==> src/rtl/decode_regfile_sb_pkg.sv <==
`default_nettype none
// ============================================================================
// Package    : decode_pkg
// Purpose    : Shared defaults, types and helpers for the ID-stage register
//              file and load-use scoreboard.
// Contents   : DEF_DATA_W / DEF_NREGS defaults, reg_addr_t, word_t,
//              sb_width() counter-width helper.
// Revision   : 1.0 - initial release
// ============================================================================
package decode_pkg;

  localparam int DEF_DATA_W = 32;
  localparam int DEF_NREGS  = 32;
  localparam int DEF_ADDR_W = $clog2(DEF_NREGS);

  typedef logic [DEF_ADDR_W-1:0] reg_addr_t;
  typedef logic [DEF_DATA_W-1:0] word_t;

  // Width of a countdown counter that must hold the value LOAD_LAT.
  function automatic int sb_width(input int lat);
    return (lat < 1) ? 1 : $clog2(lat + 1);
  endfunction

endpackage
`default_nettype wire

==> src/rtl/decode_regfile_sb_scoreboard.sv <==
`default_nettype none
// ============================================================================
// Module     : decode_scoreboard
// Purpose    : Per-register load-use countdown scoreboard. Raises stall when
//              the instruction in ID consumes a register whose load result
//              is not yet available, records issuing loads, and counts
//              stalled cycles.
// Ports      : clk, rst         clock / async active-high reset
//              rd_addr, rd_use  source addresses and their use flags
//              iss_valid, iss_load, iss_dst, flush  instruction in ID
//              stall            load-use hazard
//              busy_vec         per-register pending-load flags
//              stall_cnt        saturating count of stalled cycles
// Revision   : 1.0 - initial release
// ============================================================================
module decode_scoreboard
  import decode_pkg::*;
#(
  parameter int NREGS    = DEF_NREGS,
  parameter int ADDR_W   = $clog2(NREGS),
  parameter int NRD      = 2,
  parameter int LOAD_LAT = 1,
  parameter int CNT_W    = 32
)(
  input  logic                  clk,
  input  logic                  rst,
  input  logic [NRD*ADDR_W-1:0] rd_addr,
  input  logic [NRD-1:0]        rd_use,
  input  logic                  iss_valid,
  input  logic                  iss_load,
  input  logic [ADDR_W-1:0]     iss_dst,
  input  logic                  flush,
  output logic                  stall,
  output logic [NREGS-1:0]      busy_vec,
  output logic [CNT_W-1:0]      stall_cnt
);

  localparam int              SB_W    = sb_width(LOAD_LAT);
  localparam logic [SB_W-1:0] LAT_VAL = SB_W'(LOAD_LAT);

  logic hazard;
  logic iss_fire;
  logic load_set;

  // Hazard is evaluated on the busy state before this cycle's own update,
  // so a load reading its own destination sees the older pending load.
  always_comb begin
    hazard = 1'b0;
    for (int k = 0; k < NRD; k++) begin
      if (rd_use[k] && (rd_addr[k*ADDR_W +: ADDR_W] != '0) &&
          busy_vec[rd_addr[k*ADDR_W +: ADDR_W]]) begin
        hazard = 1'b1;
      end
    end
  end

  // A flushed instruction never stalls: it is being discarded anyway.
  assign stall    = iss_valid && !flush && hazard;
  assign iss_fire = iss_valid && !flush && !stall;
  assign load_set = iss_fire && iss_load && (iss_dst != '0);

  generate
    for (genvar r = 0; r < NREGS; r++) begin : g_sb
      if (r == 0) begin : g_zero
        assign busy_vec[r] = 1'b0;
      end else begin : g_cnt
        logic [SB_W-1:0] cnt;

        // A new load on this register restarts the countdown, taking
        // priority over the ordinary decrement.
        always_ff @(posedge clk or posedge rst) begin
          if (rst) begin
            cnt <= '0;
          end else if (load_set && (iss_dst == ADDR_W'(r))) begin
            cnt <= LAT_VAL;
          end else if (cnt != '0) begin
            cnt <= cnt - SB_W'(1);
          end
        end

        assign busy_vec[r] = (cnt != '0);
      end
    end
  endgenerate

  always_ff @(posedge clk or posedge rst) begin
    if (rst) begin
      stall_cnt <= '0;
    end else if (stall && (stall_cnt != '1)) begin
      stall_cnt <= stall_cnt + CNT_W'(1);
    end
  end

endmodule
`default_nettype wire

==> src/rtl/decode_regfile_sb.sv <==
`default_nettype none
// ============================================================================
// Module     : decode_regfile_sb
// Purpose    : ID-stage register file with NRD combinational read ports,
//              write-to-read bypass and a hardwired-zero register 0, plus a
//              load-use scoreboard producing the pipeline stall request.
// Ports      : clk, rst         clock / async active-high reset
//              rd_addr, rd_use  read addresses / operand-consumed flags
//              rd_data          read data, port k at [k*DATA_W +: DATA_W]
//              wr_en, wr_addr, wr_data   writeback port
//              iss_valid, iss_load, iss_dst, flush  instruction in ID
//              stall, busy_vec, stall_cnt  hazard outputs
// Revision   : 1.0 - initial release
// ============================================================================
module decode_regfile_sb
  import decode_pkg::*;
#(
  parameter  int DATA_W   = DEF_DATA_W,
  parameter  int NREGS    = DEF_NREGS,
  parameter  int NRD      = 2,
  parameter  int LOAD_LAT = 1,
  parameter  int CNT_W    = 32,
  localparam int ADDR_W   = $clog2(NREGS)
)(
  input  logic                  clk,
  input  logic                  rst,
  input  logic [NRD*ADDR_W-1:0] rd_addr,
  input  logic [NRD-1:0]        rd_use,
  output logic [NRD*DATA_W-1:0] rd_data,
  input  logic                  wr_en,
  input  logic [ADDR_W-1:0]     wr_addr,
  input  logic [DATA_W-1:0]     wr_data,
  input  logic                  iss_valid,
  input  logic                  iss_load,
  input  logic [ADDR_W-1:0]     iss_dst,
  input  logic                  flush,
  output logic                  stall,
  output logic [NREGS-1:0]      busy_vec,
  output logic [CNT_W-1:0]      stall_cnt
);

  logic [DATA_W-1:0] regs [NREGS];

  // Register 0 is never written, so its storage stays at the reset value;
  // the read mux also forces it to zero independently.
  always_ff @(posedge clk or posedge rst) begin
    if (rst) begin
      for (int r = 0; r < NREGS; r++) begin
        regs[r] <= '0;
      end
    end else if (wr_en && (wr_addr != '0)) begin
      regs[wr_addr] <= wr_data;
    end
  end

  generate
    for (genvar k = 0; k < NRD; k++) begin : g_rd
      logic [ADDR_W-1:0] addr;
      logic [DATA_W-1:0] word;

      assign addr = rd_addr[k*ADDR_W +: ADDR_W];

      // Same-cycle writeback is forwarded so ID never sees a stale value.
      always_comb begin
        word = regs[addr];
        if (addr == '0) begin
          word = '0;
        end else if (wr_en && (wr_addr == addr)) begin
          word = wr_data;
        end
      end

      assign rd_data[k*DATA_W +: DATA_W] = word;
    end
  endgenerate

  decode_scoreboard #(
    .NREGS    (NREGS),
    .ADDR_W   (ADDR_W),
    .NRD      (NRD),
    .LOAD_LAT (LOAD_LAT),
    .CNT_W    (CNT_W)
  ) u_scoreboard (
    .clk       (clk),
    .rst       (rst),
    .rd_addr   (rd_addr),
    .rd_use    (rd_use),
    .iss_valid (iss_valid),
    .iss_load  (iss_load),
    .iss_dst   (iss_dst),
    .flush     (flush),
    .stall     (stall),
    .busy_vec  (busy_vec),
    .stall_cnt (stall_cnt)
  );

endmodule
`default_nettype wire

==> config.mk <==
export PLATFORM = asap7
export DESIGN_NAME = decode_regfile_sb
export DESIGN_NICKNAME = d
export VERILOG_FILES = /design/src/rtl/decode_regfile_sb_pkg.sv /design/src/rtl/decode_regfile_sb_scoreboard.sv /design/src/rtl/decode_regfile_sb.sv
export SDC_FILE = /design/constraint.sdc
export NUM_CORES = 2
export LEC_CHECK = 0
export ABC_AREA = 1
export BUFFER_PORTS_ARGS = -buffer_cell BUFx2_ASAP7_75t_R
export CAP_MARGIN = 20
export CORE_MARGIN = 1.5
export CORE_UTILIZATION = 48
export CORNER = BC
export CTS_BUF_LIST = BUFx2_ASAP7_75t_R BUFx4_ASAP7_75t_R BUFx8_ASAP7_75t_R
export CTS_CLUSTER_DIAMETER = 40
export DETAILED_ROUTE_END_ITERATION = 7
export PLACE_DENSITY = 0.77
export SYNTH_ARGS = -nofsm -noshare
export SYNTH_HDL_FRONTEND = slang
export SYNTH_SLANG_ARGS = --single-unit
==> constraint.sdc <==
# times in ps, capacitances in fF
create_clock -name clk -period 2240 [get_ports clk]
set_input_delay 224 -clock clk [delete_from_list [all_inputs] [get_ports clk]]
set_output_delay 224 -clock clk [all_outputs]
set_load 1 [all_outputs]
==> flow_summary_export.csv <==
group,metric,value,unit
finish,drive_above_1_share,18.9,%
routing,drtAntennaViolNets,0,
worst_setup_path,reg2reg_slack,1951,ps
routing,route.m4.wl,6310,um
finish,area.growth.synth_to_final,5.71,%
grt,grtUsageTotal,14.5,%
logic_synthesis,yosys.area_share.adder,0,%
timing,max_slew_margin,-15.9,%
logic_synthesis,synthSimpleGateAreaFrac,19.1,%
floorplan,placementRows,171,
logic_synthesis,synth_cells,8055,
routing,viasPerCell,8.84,
logic_synthesis,ys_ff_latch,1055,
timing,fin_tns_setup,0,ps
timing,hold_slack,37.5,ps
routing,wl_m2,8630,um
logic_synthesis,yosysSeqAreaShare,38.8,%
worst_setup_path,reg2reg_from,"u_scoreboard.stall_cnt[0]",
logic_synthesis,ys_types,41,
logic_synthesis,synth_warnings,1,
worst_hold_path,hold_path.class,"flop to flop",
logic_synthesis,async_flop_share,100,%
floorplan,die_height,49.3,um
floorplan,pin_count,189,
logic_synthesis,synth_most_common_cell,"AO21x1",
finish,finish.net_count,8777,
logic_synthesis,yosys-top-cells-area,"DFFASRHQNx1 (39%), AO21x1 (13%), OA21x2 (9.1%)",
floorplan,die_area,2430,um2
worst_setup_path,path_class,"input port to output pin",
logic_synthesis,synth_comb_area_leader,"compound AO/OA/AOI/OAI gates",
timing,maxSlewViolCount,99,
clocking,ctsResizeCount,0,
logic_synthesis,synth_compound_area_share,33.0,%
logic_synthesis,synth_top_cell_area_share,38.8,%
worst_setup_path,start_kind,"input port",
worst_setup_path,critical_path.startpoint,"rd_addr[0]",
clocking,postCtsSetupRepairBufs,0,
floorplan,die_w,49.3,um
timing,fin_crit,1000,ps
worst_setup_path,critPathCapture,"rd_data[13]",
place,dpl.hpwl,16900,um
logic_synthesis,synth-xor-area-share,0.405,%
pwr,powerDensity,1940,nW/um2
grt,grt_pass1_wl,43800,um
worst_setup_path,r2r_end,"u_scoreboard.stall_cnt[10]",
place,port_buffers,187,
clocking,cts.clk_slew.worst_paths,12,ps
routing,wirelength,30500,um
routing,drt_iter0_drc,2388,
grt,overflow,0,
pwr,peakVddDrop,0.777,mV
floorplan,initial_core_util,48.2,%
flow_run,maxCapViolCount,0,
timing,grt_setup_unrepaired,"no",
clocking,cts_made_buffers,119,
routing,wl_per_cell,3.29,um
finish,final_area,1090,um2
worst_setup_path,arrival,776,ps
routing,vias,81733,
place,detailed_place.area,1060,um2
grt,grt_pass1_vias,71038,
logic_synthesis,synth_ff_type,"DFFASRHQNx1",
logic_synthesis,synth.cell_area,1030,um2
clocking,clk_latency,85,ps
timing,worst_slack,1240,ps
timing,finalHoldViolCount,0,
finish,antenna_cells,0,
clocking,cts_sinks,1055,
timing,finalCritPeriodShare,44.6,%
pwr,p_leak,0.512,uW
routing,drtPass1Iterations,6,
pwr,finalPower,2120,uW
worst_setup_path,worstPathRequired,2016,ps
timing,setup_viol_count_final,0,
timing,skew,7.03,ps
worst_setup_path,crit_path_end_kind,"output pin",
worst_setup_path,worstPathMaxFanout,109,
logic_synthesis,yosysTopAreaCell,"DFFASRHQNx1",
place,pre_cts_ws,1306,ps
logic_synthesis,synthTopCellsByCount,"AO21x1 (1519), DFFASRHQNx1 (1055), NAND2x1 (1044)",
worst_setup_path,ff2ff_path_depth,10,
clocking,cts-htree-levels,3,
clocking,hold_buffers,0,
clocking,cts-root-buf,"BUFx8",
clocking,clock_path_buffers,3,
logic_synthesis,synth.avg_cell_area,0.128,um2
worst_hold_path,holdCritStartpoint,"u_scoreboard.stall_cnt[31]",
timing,max_freq,1000,MHz
grt,grt_max_degree,132,
place,place.gp.congestion,0.579,
timing,tightestPinTransition,371,ps
routing,dr_wl_m3,14600,um
clocking,tritoncts,"built",
routing,drc,0,
floorplan,core-area,2140,um2
run_status,violations,"max-slew violations",
run_status,run_status,"finished, violations left",
==> cells by family after synthesis <==
logic type      count (synthesis)
compound gates               3318
xor+xnor                       26
buf+inv                      1470
flops                        1055
other cells                     2
simple gates                 2184
==> sequential cells by signal (all words and copies together) (netlist names) <==
register,flops
u_scoreboard.stall_cnt,32
regs,992
u_scoreboard.g_sb.g_cnt.cnt,31
==> worst max-delay path, cell delays in order <==
cell	delay [ps]
BUFx8	22
INVx6	74
BUFx6f	43
BUFx16f	32
BUFx6f	73
AO21x1	37
AO21x1	16
OA21x2	13
OA21x2	17
AOI21x1	10
AOI21x1	11
AOI21x1	22
BUFx2	19
==> power breakdown <==
group	internal, uW	switching (uW)	total, uW
Combinational	313	321	634
Clock	330	272	602
Sequential	766	115	881
Total	1410	707	2120
==> cell type report <==
cell class,instances,area [um2]
fill,10464,1050
clock inverter,33,2.36
timing repair buffer,293,26.2
sequential,1055,400
clock buffer,189,29.2
tie,1056,46.2
inverter,664,29.6
multi-input combinational,5528,542
tap,428,12.5
==> through the flow <==
step                      std cells  utilization [%]
final                          9246             50.9
after global routing           9246             50.9
after CTS                      9242             50.9
after detailed placement       9020             49.4
after global placement         9018             49.4
after floorplan                9109                -
==> placed cells by master (no fill, tap or decap), types with 26 or more instances in the layout <==
cell         instances
AO21x1            1519
DFFASRHQNx1       1055
TIEHIx1           1055
NAND2x1           1013
OA21x2             917
NOR2x1             866
INVx1              650
AOI21x1            317
BUFx2              220
OAI21x1            159
BUFx8              154
AO221x1            149
AND3x1             107
OA211x2             92
AOI211x1            81
BUFx3               75
AO32x1              69
AND2x2              63
NAND2x2             32
NAND3x1             32
NOR3x1              31
BUFx6f              27
INVx2               26
==> metal layers <==
layer | global-route usage, % | part of all wire (%) | vias up
M5 | 2.70 | 3.0 | 32
M6 | 0 | 0.092 | 2
M3 | 29.4 | 48 | 8929
M1 | - | - | 27246
M4 | 5.65 | 21 | 792
M7 | 0.0385 | 0.030 | -
M2 | 33.5 | 28 | 44732
==> worst min-delay path by stage <==
stage,depth (start not counted),end
final,1,u_scoreboard.stall_cnt[31]
after global routing,1,u_scoreboard.stall_cnt[31]
after CTS,1,u_scoreboard.stall_cnt[31]
after detailed placement,1,u_scoreboard.stall_cnt[31]
after global placement,1,u_scoreboard.stall_cnt[31]
after floorplan,1,u_scoreboard.stall_cnt[31]
(Power assumes the default switching activity.)
